## config.mk

```make
export PLATFORM = ihp-sg13g2
export DESIGN_NAME = hazard_ctrl_flat
export DESIGN_NICKNAME = d
export VERILOG_FILES = /design/src/rtl/hazard_if.sv /design/src/rtl/hazard_ctrl.sv /design/src/flat_wrapper.sv
export SDC_FILE = /design/constraint.sdc
export NUM_CORES = 1
export LEC_CHECK = 0
export BUFFER_PORTS_ARGS = -buffer_cell sg13g2_buf_1
export CORE_AREA = 20 20 83 86
export DETAILED_ROUTE_END_ITERATION = 8
export DIE_AREA = 0 0 103 106
export PLACE_DENSITY = 0.36
export RECOVER_POWER = 100
export SLEW_MARGIN = 20
export SYNTH_ARGS = -nofsm -noshare
export SYNTH_HDL_FRONTEND = slang
export SYNTH_SLANG_ARGS = --single-unit
```

## constraint.sdc

```tcl
create_clock -name vclk -period 1.2
set_input_delay 0.12 -clock vclk [all_inputs]
set_output_delay 0.12 -clock vclk [all_outputs]
set_load 0.005 [all_outputs]
```

## src/rtl/hazard_if.sv

```systemverilog
// hazard_if: pipeline-to-hazard-controller signal bundle; master = pipeline, slave = hazard_ctrl.
interface hazard_if #(parameter int NUM_SRC = 2);
  logic                   IDEX_valid;
  logic                   IDEX_mem_read;
  logic [4:0]             IDEX_rd;
  logic [5*NUM_SRC-1:0]   IFID_rs;
  logic [NUM_SRC-1:0]     IFID_rs_used;
  logic                   branch_taken;
  logic                   ex_busy;
  logic                   stall_if;
  logic                   stall_id;
  logic                   bubble_ex;
  logic                   flush_if;
  logic                   hold_all;
  modport master (
    output IDEX_valid, IDEX_mem_read, IDEX_rd, IFID_rs, IFID_rs_used, branch_taken, ex_busy,
    input  stall_if, stall_id, bubble_ex, flush_if, hold_all
  );
  modport slave (
    input  IDEX_valid, IDEX_mem_read, IDEX_rd, IFID_rs, IFID_rs_used, branch_taken, ex_busy,
    output stall_if, stall_id, bubble_ex, flush_if, hold_all
  );
endinterface

```

## src/rtl/hazard_ctrl.sv

```systemverilog
// hazard_ctrl: load-use / branch-flush / multi-cycle-hold arbiter for the rv32i pipeline.
// Optional stall performance counter enabled by defining HAZARD_PERF_EN.
module hazard_ctrl #(
  parameter int NUM_SRC  = 2,
  parameter int LOAD_LAT = 1,
  parameter int CNT_W    = 32
) (
  input  logic             clk,
  input  logic             r_n,
  hazard_if.slave          hz
`ifdef HAZARD_PERF_EN
  ,
  output logic [CNT_W-1:0] stall_cnt
`endif
);
  localparam int SBN = (LOAD_LAT > 1) ? LOAD_LAT - 1 : 1;
  logic [SBN-1:0] sb_v;
  logic [4:0]     sb_rd [SBN];
  logic           idex_load;
  logic           match;
  logic           stall;
  assign idex_load = hz.IDEX_valid & hz.IDEX_mem_read;
  always_comb begin
    match = 1'b0;
    for (int k = 0; k < NUM_SRC; k++) begin
      if (hz.IFID_rs_used[k] && hz.IFID_rs[5*k +: 5] != 5'd0) begin
        if (idex_load && hz.IFID_rs[5*k +: 5] == hz.IDEX_rd) match = 1'b1;
        for (int j = 0; j < SBN; j++)
          if (sb_v[j] && hz.IFID_rs[5*k +: 5] == sb_rd[j]) match = 1'b1;
      end
    end
  end
  // Outputs are forced low the instant reset asserts, independent of the clock.
  assign hz.hold_all  = r_n & hz.ex_busy;
  assign hz.flush_if  = r_n & ~hz.ex_busy & hz.branch_taken;
  assign hz.bubble_ex = r_n & ~hz.ex_busy & (hz.branch_taken | match);
  assign stall        = r_n & ~hz.ex_busy & ~hz.branch_taken & match;
  assign hz.stall_if  = stall;
  assign hz.stall_id  = stall;
  if (LOAD_LAT > 1) begin : g_sb
    always_ff @(posedge clk or negedge r_n) begin
      if (!r_n) begin
        sb_v <= '0;
        for (int j = 0; j < SBN; j++) sb_rd[j] <= 5'd0;
      end else if (!hz.ex_busy) begin
        sb_v[0]  <= idex_load & (hz.IDEX_rd != 5'd0) & ~hz.branch_taken;
        sb_rd[0] <= hz.IDEX_rd;
        for (int j = 1; j < SBN; j++) begin
          sb_v[j]  <= sb_v[j-1];
          sb_rd[j] <= sb_rd[j-1];
        end
      end
    end
  end else begin : g_nosb
    assign sb_v     = '0;
    assign sb_rd[0] = 5'd0;
  end
`ifdef HAZARD_PERF_EN
  always_ff @(posedge clk or negedge r_n) begin
    if (!r_n) stall_cnt <= '0;
    else if (stall && !(&stall_cnt)) stall_cnt <= stall_cnt + CNT_W'(1);
  end
`endif
endmodule

```

## src/flat_wrapper.sv

```systemverilog
// flat-port wrapper written by rule: the top's interface ports become plain ports
module hazard_ctrl_flat 
#(
  parameter int NUM_SRC  = 2,
  parameter int LOAD_LAT = 1,
  parameter int CNT_W    = 32
)
  (clk, r_n, hz_IDEX_valid, hz_IDEX_mem_read, hz_IDEX_rd, hz_IFID_rs, hz_IFID_rs_used, hz_branch_taken, hz_ex_busy, hz_stall_if, hz_stall_id, hz_bubble_ex, hz_flush_if, hz_hold_all);
  hazard_if #(.NUM_SRC(NUM_SRC)) hz_i ();
  input  logic clk;
  input  logic r_n;
  input wire logic [$bits(hz_i.IDEX_valid)-1:0] hz_IDEX_valid;
  input wire logic [$bits(hz_i.IDEX_mem_read)-1:0] hz_IDEX_mem_read;
  input wire logic [$bits(hz_i.IDEX_rd)-1:0] hz_IDEX_rd;
  input wire logic [$bits(hz_i.IFID_rs)-1:0] hz_IFID_rs;
  input wire logic [$bits(hz_i.IFID_rs_used)-1:0] hz_IFID_rs_used;
  input wire logic [$bits(hz_i.branch_taken)-1:0] hz_branch_taken;
  input wire logic [$bits(hz_i.ex_busy)-1:0] hz_ex_busy;
  output wire logic [$bits(hz_i.stall_if)-1:0] hz_stall_if;
  output wire logic [$bits(hz_i.stall_id)-1:0] hz_stall_id;
  output wire logic [$bits(hz_i.bubble_ex)-1:0] hz_bubble_ex;
  output wire logic [$bits(hz_i.flush_if)-1:0] hz_flush_if;
  output wire logic [$bits(hz_i.hold_all)-1:0] hz_hold_all;
  assign hz_i.IDEX_valid = hz_IDEX_valid;
  assign hz_i.IDEX_mem_read = hz_IDEX_mem_read;
  assign hz_i.IDEX_rd = hz_IDEX_rd;
  assign hz_i.IFID_rs = hz_IFID_rs;
  assign hz_i.IFID_rs_used = hz_IFID_rs_used;
  assign hz_i.branch_taken = hz_branch_taken;
  assign hz_i.ex_busy = hz_ex_busy;
  assign hz_stall_if = hz_i.stall_if;
  assign hz_stall_id = hz_i.stall_id;
  assign hz_bubble_ex = hz_i.bubble_ex;
  assign hz_flush_if = hz_i.flush_if;
  assign hz_hold_all = hz_i.hold_all;
  hazard_ctrl #(.NUM_SRC(NUM_SRC), .LOAD_LAT(LOAD_LAT), .CNT_W(CNT_W)) u_core (.clk(clk), .r_n(r_n), .hz(hz_i));
endmodule
```

Word level (Yosys, flattened, before mapping):

Cells that the tools add are included.

* latch bits: 0
* ROM bits: 0
* memories kept: 0
* bits in writable memories: 0
* register bits: 0

* shift operators: 0
* $mul: 0
* order comparisons: 0
* $add $sub $neg: 0
* mux-type cells: 4
* div/mod/pow operators: 0
* bitwise gates (word level): 10
* reduce and logical (&&, ||, !) cells: 6
* equal/unequal tests: 2

Operators with widths (number)
* 5-bit == test: 2
* 5-bit nonzero test: 2
* 1-bit AND: 7
* 1-bit logical AND: 4
* 1-bit two-way mux: 4
* 1-bit inverter: 2
* 1-bit OR: 1

Logic depth before layout (Yosys ltp):

Gate-level depths: netlist of the first run.

* depth after elaboration: 8
* mapped depth: 5

Least setup slack after synthesis of the first run:

No wires, ideal clock.

* kind: input port to output port
* from: input port hz_ex_busy
* to: output port hz_stall_if
* slack: 407 ps
* data arrival time: 673 ps
* buffers on the path: 1
* stages on the path: 5
* cell sequence: nand2b_2 nor4_2 nand3_1 a21oi_1 buf_1

* longest elaborated chain between the ends: 4

Ends and longest elaborated chain
* from (decl): RTL line flat_wrapper.sv:18 `input wire logic [$bits(hz_i.ex_busy)-1:0] hz_ex_busy;`
* 1-bit inverter: RTL line hazard_ctrl.sv:37 `assign stall = r_n & ~hz.ex_busy & ~hz.branch_taken & match;`
* 1-bit AND (3 in series): RTL line hazard_ctrl.sv:37
* to (decl): RTL line flat_wrapper.sv:19 `output wire logic [$bits(hz_i.stall_if)-1:0] hz_stall_if;`

No other way between the ends.

Final worst setup path of the first run:

Ends and elaborated chain as after synthesis.

==> results of run 1 <==
## power groups by stage
stage / sequential (mW) / combinational (mW) / clock (mW)
after global routing: 0 / 0.0556 / 0
after CTS: 0 / 0.0520 / 0
after detailed placement: 0 / 0.0518 / 0
after global placement: 0 / 0.0513 / 0
after floorplan: 0 / 0.0233 / 0
## path summary, 6_finish.rpt
kind	from	to	slack (ns)
worst max-delay path	hz_ex_busy	hz_stall_if	0.24
worst min-delay path	hz_branch_taken	hz_stall_id	0.41
## cells in the mapped netlist (all sizes together)
library cell	instances
and4	2
nand2	2
or2	1
nor2	1
buf	1
inv	2
and2	1
a21oi	1
nand2b	2
o21ai	2
xor2	3
nand3b	1
xnor2	5
nand3	2
nor4	3
nor3	1
## through the flow
step	util, %	worst slack [ns]	instance area (sq um)
floorplan	-	0.4073	337.5
global placement	13.94	0.2433	526.2
detailed placement	13.94	0.2445	526.2
CTS	13.94	0.2413	526.2
global route	13.51	0.1556	509.8
finish	13.51	0.2374	509.8
## cell families after synthesis
| family | Yosys count |
|---|---|
| buf+inv | 3 |
| compound gates | 3 |
| simple gates | 16 |
| xor+xnor | 8 |
## metal layers
layer   wire length [um]  up-vias
Metal1                 -      157
Metal2               705      113
Metal3               734        0
Metal4                 0        0
Metal5                 0        -
## worst max-delay path, stage by stage
cell,delay [ns]
sg13g2_buf_1,0.06
sg13g2_nand2b_1,0.12
sg13g2_nor4_1,0.18
sg13g2_nand3_1,0.15
sg13g2_a21oi_1,0.12
sg13g2_buf_1,0.10
## cell type report
cell class         count  area [sq um]  share of cell area (%)
multi-input cells     27         303.0                   59.43
inverters              2         10.89                   2.135
repair buffers        27         196.0                   38.43
==> results.md, run 1 <==
- The setup TNS after final layout is 0 ns.
- The total vias in the final route is 270.
- The number of DRC markers in iteration 0 is 2.
- The analysis attributes to net switching a power of ~23 uW.
- The category of the critical setup timing path is input pin to output pin.
- The cell-internal power is 26.86 uW.
- The flow ran to the end, and the final reports show no timing, DRC or antenna violations.
- Dividing the detail-routed wire length by the instance count gives 25.71 um.
- The global placer's final weighted congestion is 0.5140.
- The sum of routed wire length over all layers is 1.440 mm.
- The count of cells resized by post-cts repair is 0.
- Max-cap violations in this run came to 0.
- The highest achievable clock rate is 1039 MHz.
- The number of antenna diodes in the final layout is 0.
- The floorplan step set the die width to between 100 and 150 um.
- The proportion of layout cells with a drive suffix above 1 is 0%.
- Pin placement for this block handled 28 I/O pins.
- The largest area contributor in the netlist is sg13g2_xnor2_1.
- The share of the synthesized area in the top cell type is between 20% and 30%.
- For the worst setup path, the data required time is 1.08 ns.
- The total global routing track utilization is under 10%.
- The group with the largest share of power is combinational cells.
- The maximum fanout encountered on the critical timing path is 3.
- In the final layout, flip-flops and latches occupy 0 sq um.
- The number of pins with negative max-slew slack in the final report is 0.
- The unique cell type count in the Yosys netlist is 18.
- The sequential share of power is 0%.
- The Metal4 global-route usage is 0%.
- The max-fanout violation count is 0.
- For this design the ratio of total power to cell area is slightly below 100 nW/um^2.
- Leaving out fill and tap cells, the most frequent cell in the layout is sg13g2_buf_1.
- The number of global-route vias before repair came to 327.
- The worst setup path is launched from an input pin.
- The chip height is around 110 um.
- The count of clock-net buffers in the final layout is 0.
- The largest vdd supply drop is roughly 0.00044 V.
- Counting every instance in the synthesized netlist gives 30.
- The count of synthesis-stage warnings from yosys is 0.
- Overall power consumption after layout is estimated at 49.76 uW.
- Setup violations remaining at the end of the flow were counted as 0.
- The number of remaining DRC errors is 0.
- The synthesized-area fraction occupied by ao, oa, aoi and oai cells is 8.065%.
- The design has 0 sequential cells.
- The core region area is 3774 sq um.
- Sorting the synthesized cells by area gives the leading types as sg13g2_xnor2_1 22%, sg13g2_xor2_1 13%, sg13g2_and4_1 8.6%.
- The first-pass detailed-route iteration total is 2.
- Of the total synthesized cell area, the portion taken by XOR and XNOR cells is 34.41%.
- Headroom to the max-slew limit came out at 94.38%.
- The area growth from synthesis to layout is 51.08%.
- The worst setup path is captured at an output pin.
- The first global-routing pass estimated roughly 2.1 mm of wire.
- The final critical-path share of the clock period is around 80%.
- The Metal2 track demand over resource in global routing is around 4.0%.
- The number of I/O port buffers is 27.
- The initial antenna violation count is 0.
- Across all hold checks on the routed design, the worst slack comes to 0.4137 ns.
- Power attributed to combinational cells is 49.6 uW.
- After legalization and detailed placement, the total HPWL measured 1.372 mm.
- The kind of path behind the tightest hold check is input pin to output pin.
- Summing the areas of all and, or, nand and nor instances in the mapped netlist gives 52.15% of the synthesized area.
- The transition time at the pin with the least slew margin is 0.1410 ns.
- The number of failing hold endpoints at the final stage is 0.
- The die area is between 10,000 and 15,000 sq um.
- In this run, post-CTS hold repair placed 0 buffers.
- The worst hold path stage count is 3.
- The setup fix buffers added after clock tree synthesis is 0.
- In the final design database the tool counted 81 nets.
- The post-detailed-route via-to-cell ratio is 4.821.
- Each instance of the synthesized netlist takes up on average 11.25 sq um.
- For this run, global-route usage on Metal3 was measured as 3.226%.
- The net count after synthesis is 53.
- The multiplexer share of the synthesized area is 0%.
- The clock period could shrink to about 0.96 ns.
- Metal2 is the most crowded layer.
- Once the floorplan was initialized, standard cells occupied under 10% of the core.
- The share of the Yosys chip area taken by registers is 0%.
- For this design the static power due to leakage is 201.9 nW.
- The final instance count without filler cells is 56.
- Counting tap cells, the placed design contains a total of 56 instances.
- Setup repair after global routing left no endpoint under its margin.
- The data arrival time of the critical path is 0.84 ns.
- The aggregate global routing overflow is 0.
- The power consumed by sequential cells is 0 uW.
- By area, the combinational part of the netlist is dominated by simple AND/OR/NAND/NOR gates.
- Combinational logic burns 99.6% of the power.
- Across the placement rows, the number of tap cells is 0.
- Summing every instance area after synthesis gives 337.5 sq um.
- The largest net degree at the start of global routing is 5.
- The detail route stage leaves a number of antenna-violating nets equal to 0.
- The number of placement rows is 16.
- The number of fillers in the final layout is 299.
- The net switching fraction of the power is 45.61%.
- The top cell types in the final layout, fill and taps aside, are 27 x sg13g2_buf_1, 5 x sg13g2_xnor2_1, 3 x sg13g2_nor4_1, 3 x sg13g2_xor2_1.
Note: power is estimated with default switching activity, not from simulation.
==> run 2, diff against run 1 <==
- ABC_AREA: not set -> 1
- PLACE_DENSITY: 0.36 -> 0.39
- clock period: 1.2 -> 0.95 ns (I/O delays scaled with it)
==> run 2 against run 1 <==
Compared with the run above:
- count of clock-buffer cells in the layout unchanged
- sequential share of layout area unchanged
- total power up 58%
- global-route usage up 0.21 points
- wire length up 11%
- cell count up 43%
- utilization up 3.7 points
- sequential cell count unchanged
- via count up 27%
- area after synthesis up 34%
- non-clock buffer count unchanged
- combinational power up 58%
- largest power group unchanged
==> results.md, run 2 <==
- The setup fix buffers added after clock tree synthesis was 0 (unchanged).
- The maximum fanout encountered on the critical timing path is 4 (+1).
- The count of synthesis-stage warnings from yosys is 0 (unchanged).
- The net switching power was 38.56 uW (+70%).
- The number of tap cells inserted was 0 (unchanged).
- STA classifies the critical path endpoint as an output pin.
- The buffers plus inverters on the worst setup path was 3 (+1).
- The number of placement rows is 16 (unchanged).
- The sequential share of power is 0% (unchanged).
- The combinational fraction of design power came to 99.8% (+0.2 points).
- The count of clock-net buffers in the final layout is 0 (unchanged).
- The area growth from synthesis to layout is 43.37%.
- The cell count after placement is 80 (+43%).
- The remaining max-slew budget at the tightest pin was 95.60% (+1.2 points).
- The wire length of the first global-routing pass is 2.419 mm (+14%).
- The chip height came to 106 um (unchanged).
- The worst slack on hold paths is 0.3767 ns (-0.03701 ns).
- The cell type of the slowest stage on the worst timing path is sg13g2_buf_1.
- Dividing the final minimum period by the clock period gives 88.51%.
- The cell-internal power is 39.82 uW (+48%).
- The leakage power of the design is 190.9 nW (-5.4%).
- The total power per unit cell area is 121.3 nW/um^2 (+24%).
- The post-synthesis area per instance is 8.366 sq um (-26%).
- The total vias in the final route is 344 (+27%).
- After synthesis, the most frequently instantiated cells are 14 x sg13g2_nand2_1, 12 x sg13g2_nor2_1, 8 x sg13g2_inv_1.
- The floorplan die width is 103 um (unchanged).
- The largest share of the power goes to combinational cells.
- The first-pass detailed-route iteration total was 2 (unchanged).
- The per-cell routed wire length is 19.94 um (-22%).
- The number of DRC markers in iteration 0 is 11 (+9).
- The placed wire-length estimate is 1.519 mm (+11%).
- The library cell with the highest instance count after synthesis is sg13g2_nand2_1.
- The largest vdd supply drop is 0.0002891 V (-35%).
- The combinational-cell power consumption was 78.4 uW (+58%).
- The net count after synthesis is 77 (+45%).
- The global placer's final weighted congestion is 0.5173 (+0.64%).
- The net switching fraction of the power is 49.08% (+3.5 points).
- The number of I/O port buffers is 27 (unchanged).
- The sequential fraction of the synthesis area is 0% (unchanged).
- Traced cell by cell, the critical path runs through buf_2 -> inv_2 -> nor2_1 -> nor2_2 -> nand2_1 -> nor2_1 -> nand3_1 -> nand2_1 -> nand2_2 -> nor2b_2 -> buf_1.
- The sequential cell count is 0 (unchanged).
- The final instance count without filler cells is 80 (+43%).
- The number of maximum-capacitance constraint violations is 0 (unchanged).
- The placed standard-cell area is 640.5 sq um (+22%).
- The sum of routed wire length over all layers was 1.595 mm (+11%).
- The most common library cell in the layout ignoring fill and taps is sg13g2_buf_1.
- The hold-fix buffer count after cts is 0 (unchanged).
- The core region area is 3774 sq um (unchanged).
- The proportion of layout cells with a drive suffix above 1 came to 15.00% (+15 points).
- The data arrival time of the critical path is 0.75 ns (-0.09 ns).
- The worst path required time is 0.85 ns (-0.23 ns).
- The kind of path behind the tightest hold check is input pin to output pin.
- The number of fillers in the final layout was 309 (+3.3%).
- The unique cell type count in the Yosys netlist is 14 (-4).
- After layout, the minimum clock period comes to between 0.8 and 0.9 ns.
- The cell depth of the worst setup path was 11 (+5).
- The flip-flop and latch area is 0 sq um (unchanged).
- The largest stage delay on the critical path came to 0.09 ns (-0.09 ns).
- The setup-violating endpoint count in the final report came to 0 (unchanged).
- The die area is 10,920 sq um (unchanged).
- The final antenna diode count was 0 (unchanged).
- The power consumed by sequential cells is 0 uW.
- The setup path with the least slack is of type input pin to output pin.
- Sorting the synthesized cells by area gives the leading types as sg13g2_nand2_1 22%, sg13g2_nor2_1 19%, sg13g2_xnor2_1 13%.
- The number of remaining DRC errors is 0 (unchanged).
- On the critical path the largest part of the delay comes from simple AND/OR/NAND/NOR gates.
- The number of failing hold endpoints at the final stage is 0 (unchanged).
- The launching element type of the critical path is an input pin.
- The max-fanout violation count is 0 (unchanged).
- The total global routing track utilization was 1.994% (+0.21 points).
- The transition time at the pin with the least slew margin is 0.1102 ns (-0.03075 ns).
- The worst hold path stage count is 4 (+1).
- The total I/O pin count is 28 (unchanged).
- The number of global-route vias before repair is 390 (+19%).
- Timing would allow up to 1189 MHz.
- The number of routed nets with antenna violations is 0 (unchanged).
- In the layout the commonest cells are 23 x sg13g2_buf_1, 14 x sg13g2_nand2_1, 11 x sg13g2_nor2_1.
- The final standard cell area without fillers is 647.7 sq um (+27%).
- The initial antenna violation count is 0 (unchanged).
- The setup TNS after final layout is 0 ns (unchanged).
- The flow ran to the end, and the final reports show no timing, DRC or antenna violations.
- The number of nets at the end of the flow is 105 (+30%).
- The mapped cell area came to 451.8 sq um (+34%).
- The share of the synthesized area in the top cell type is 22.49% (+0.98 points).
- The post-synthesis instance total is 54 (+80%).
- The number of pins with negative max-slew slack in the final report was 0 (unchanged).
- The biggest area contributor in the post-synthesis netlist is sg13g2_nand2_1.
- The initial cell density of the core is 11.97% (+3.0 points).
- The total chip power is 78.57 uW (+58%).
- The post-detailed-route via-to-cell ratio is 4.300 (-11%).
- The aggregate global routing overflow is 0 (unchanged).
- Setup repair after global routing left no endpoint under its margin.
- The largest net degree at the start of global routing is 5 (unchanged).
-- run 2: logic make-up after synthesis --
logic type,after synthesis,share of synthesized area [%]
and+or+nand+nor,36,65.46
buffers and inverters,11,14.46
xor gates and xnor gates,5,16.06
AOI/OAI and AO/OA,2,4.016
-- run 2: repair_timing --
item / 4_1_cts / 5_1_grt
endpoints found under the setup margin: 0 / 3
gates resized for setup: 0 / 5
hold endpoints to repair: 0 / 0
-- run 2: power groups by stage --
stage / clock network (mW) / registers (mW) / logic (mW)
floorplan: 0 / 0 / 0.0394
global placement: 0 / 0 / 0.0758
detailed placement: 0 / 0 / 0.0774
CTS: 0 / 0 / 0.0777
global route: 0 / 0 / 0.0899
-- run 2: final timing paths --
check                endpoint          start  slack, ns
setup / recovery  hz_stall_if  hz_IDEX_rd[1]       0.11
hold / removal    hz_hold_all            r_n       0.38
-- run 2: cell type report --
cell class	instances	area, sq um	area share (%)
inverters	10	58.06	8.964
multi-input cells	43	386.5	59.66
repair buffers	27	203.2	31.37
-- run 2: metrics by stage --
step	util [%]	setup WS (ns)
3_3_place_gp	16.97	0.07864
5_1_grt	17.16	0.01699
6_report	17.16	0.1092
4_1_cts	16.97	0.06776
3_5_place_dp	16.97	0.06807
2_1_floorplan	-	0.2579
-- run 2: routing by layer --
metal / vias up / track usage, % / wire [um]
Metal4: 0 / 0 / 0
Metal5: - / 0 / 0
Metal3: 0 / 2.930 / 663
Metal1: 210 / - / -
Metal2: 134 / 5.425 / 932
==> run 3, diff against run 2 <==
- clock period: 0.95 -> 0.9 ns (I/O delays scaled with it)
==> run 3 against run 2 <==
Compared with the run above:
- die area did not move
- first-iteration DRC count is 9.1% lower
- worst hold slack got worse by 0.011 ns
- sequential share of layout area did not move
- via count fell by 2.9%
- utilization increased by 1.7 points
- combinational power rose by 21%
- cell count unchanged
- critical path type unchanged
==> results.md, run 3 (synthesized netlist as in run 2, its figures left out) <==
- The run finished with clean final reports.
- The number of remaining DRC errors was 0 (unchanged).
- The per-cell routed wire length is 19.98 um (+0.19%).
- The largest vdd supply drop came to 0.0003305 V (+14%).
- STA classifies the critical path endpoint as an output pin.
- The total vias in the final route is 334 (-2.9%).
- The sum of routed wire length over all layers was 1.598 mm (+0.19%).
- The transition time at the pin with the least slew margin is 0.1089 ns (-0.001310 ns).
- The total power per unit cell area is 133.3 nW/um^2 (+9.9%).
- The total chip power is 95.07 uW (+21%).
- The number of tap cells inserted is 0 (unchanged).
- The placed wire-length estimate is 1.519 mm (unchanged).
- The setup TNS after final layout came to 0 ns (unchanged).
- The number of pins with negative max-slew slack in the final report came to 0 (unchanged).
- In this run the most critical hold path is launched from r_n.
- The highest achievable clock rate is 1217 MHz.
- The first-pass detailed-route iteration total was 2 (unchanged).
- The global placer's final weighted congestion came to 0.5172 (about the same).
- The sequential share of power is 0% (unchanged).
- The launching element type of the critical path is an input pin.
- The number of failing hold endpoints at the final stage is 0 (unchanged).
- The number of routed nets with antenna violations was 0 (unchanged).
- In this run the worst hold path is classified as input pin to output pin.
- The cell-internal power is 52.63 uW (+32%).
- The library cells used most frequently in the layout, excluding fill and tap cells, are 18 x sg13g2_buf_1, 14 x sg13g2_nand2_1, 9 x sg13g2_nor2_1.
- The number of placement rows was 16 (unchanged).
- The number of DRC markers in iteration 0 is 10 (-1).
- Walking the worst path, the cells encountered are buf_4 -> inv_2 -> nor2_1 -> nor2_2 -> nand2_1 -> nor2_1 -> nand3_1 -> nand2_1 -> nand2_2 -> nor2b_2 -> buf_2.
- The data arrival time of the critical path is 0.73 ns (-0.02 ns).
- The category of the critical setup timing path is input pin to output pin.
- The maximum fanout encountered on the critical timing path is 4 (unchanged).
- The post-detailed-route via-to-cell ratio is 4.175 (-2.9%).
- The net switching fraction of the power is 44.44% (-4.6 points).
- The number of maximum-capacitance constraint violations came to 0 (unchanged).
- The net switching power was 42.25 uW (+9.6%).
- The sequential cell count is 0 (unchanged).
- Setup repair after global routing left no endpoint under its margin.
- The count of cells resized by post-cts repair is 0 (unchanged).
- The combinational fraction of design power was 99.8% (about the same).
- The initial antenna violation count was 0 (unchanged).
- The wire length of the first global-routing pass is 2.419 mm (unchanged).
- From synthesis to final layout, the design area changed by 57.83%.
- The core region area is 3774 sq um (unchanged).
- The floorplan die width is 103 um (unchanged).
- The worst path required time is 0.81 ns (-0.04 ns).
- The largest stage delay on the critical path was 0.08 ns (about the same).
- The worst hold path stage count is 4 (unchanged).
- The proportion of layout cells with a drive suffix above 1 is 26.25% (+11 points).
- Broken down by cell family, the worst path's largest delay share belongs to simple AND/OR/NAND/NOR gates.
- The leakage power of the design was 188.6 nW (-1.2%).
- The combinational-cell power consumption came to 94.9 uW (+21%).
- The shortest clock period the worst path allows after layout is 0.8217 ns.
- The count of clock-net buffers in the final layout was 0 (unchanged).
- The number of fillers in the final layout is 307 (-0.65%).
- The number of nets at the end of the flow is 105 (unchanged).
- The buffers plus inverters on the worst setup path was 3 (unchanged).
- The total I/O pin count came to 28 (unchanged).
- The final critical-path share of the clock period is roughly nine tenths.
- The die area is 10,920 sq um (unchanged).
- The chip height is 106 um (unchanged).
- The setup-violating endpoint count in the final report is 0 (unchanged).
- The initial cell density of the core is 11.97% (unchanged).
- Leaving out fill and tap cells, the most frequent cell in the layout is sg13g2_buf_1.
- The total global routing track utilization was 1.994% (unchanged).
- The power consumed by sequential cells is 0 uW.
- The hold-fix buffer count after cts is 0 (unchanged).
- The endpoint of the worst hold path is hz_hold_all.
- The max-fanout violation count is 0 (unchanged).
- The group that draws the most power in this run is combinational cells.
- The aggregate global routing overflow was 0 (unchanged).
- The largest net degree at the start of global routing came to 5 (unchanged).
- The slowest stage of the critical path belongs to the cell sg13g2_nand3_1.
- The number of I/O port buffers was 27 (unchanged).
- The final antenna diode count is 0 (unchanged).
- The remaining max-slew budget at the tightest pin is 95.66% (about the same).
- The number of global-route vias before repair came to 390 (unchanged).
- The flip-flop and latch area is 0 sq um (unchanged).
- The core occupancy in the finished layout came to 18.89% (+1.7 points).
- The setup fix buffers added after clock tree synthesis is 0 (unchanged).
-- run 3: layout make-up --
cell class	count	area, sq um	share of cell area, %
inverters	10	59.88	8.397
repair buffers	27	252.2	35.37
multi-input cells	43	401.0	56.23
-- run 3: how the worst max path moves through the flow --
stage / from / to / slack, ns / cells past startpoint
global placement: hz_IDEX_rd[1] / hz_stall_id / 0.04 / 11
finish: hz_IDEX_rd[1] / hz_stall_if / 0.08 / 11
CTS: hz_IDEX_rd[0] / hz_stall_if / 0.03 / 9
global route: hz_IDEX_rd[0] / hz_stall_if / 0.003 / 9
detailed placement: hz_IDEX_rd[0] / hz_stall_if / 0.03 / 9
floorplan: hz_IDEX_mem_read / hz_stall_if / 0.22 / 9
-- run 3: per-stage QoR --
step | area (sq um) | setup slack [ns] | std cells | hold WS, ns
final | 713.1 | 0.07829 | 80 | 0.3656
after global routing | 713.1 | 0.003121 | 80 | 0.3900
after floorplan | 451.8 | 0.2179 | 54 | 0.2318
after CTS | 640.5 | 0.02776 | 80 | 0.3692
after global placement | 640.5 | 0.03861 | 80 | 0.3707
after detailed placement | 640.5 | 0.02807 | 80 | 0.3690
-- run 3: power groups by stage --
stage,Clock [mW],Combinational [mW],Sequential [mW]
2_1_floorplan,0,0.0415,0
4_1_cts,0,0.0820,0
3_3_place_gp,0,0.0800,0
3_5_place_dp,0,0.0817,0
5_1_grt,0,0.106,0
-- run 3: per-layer routing --
| layer | vias up | track usage, % | routed length, um |
|---|---|---|---|
| Metal5 | - | 0 | 0 |
| Metal4 | 0 | 0 | 0 |
| Metal3 | 0 | 2.930 | 654 |
| Metal2 | 123 | 5.425 | 944 |
| Metal1 | 211 | - | - |
-- run 3: tightest hold or removal path: cells and delay by family --
family                 cells  cell delay, ns
and+or+nand+nor            1            0.03
buffers and inverters      3            0.16
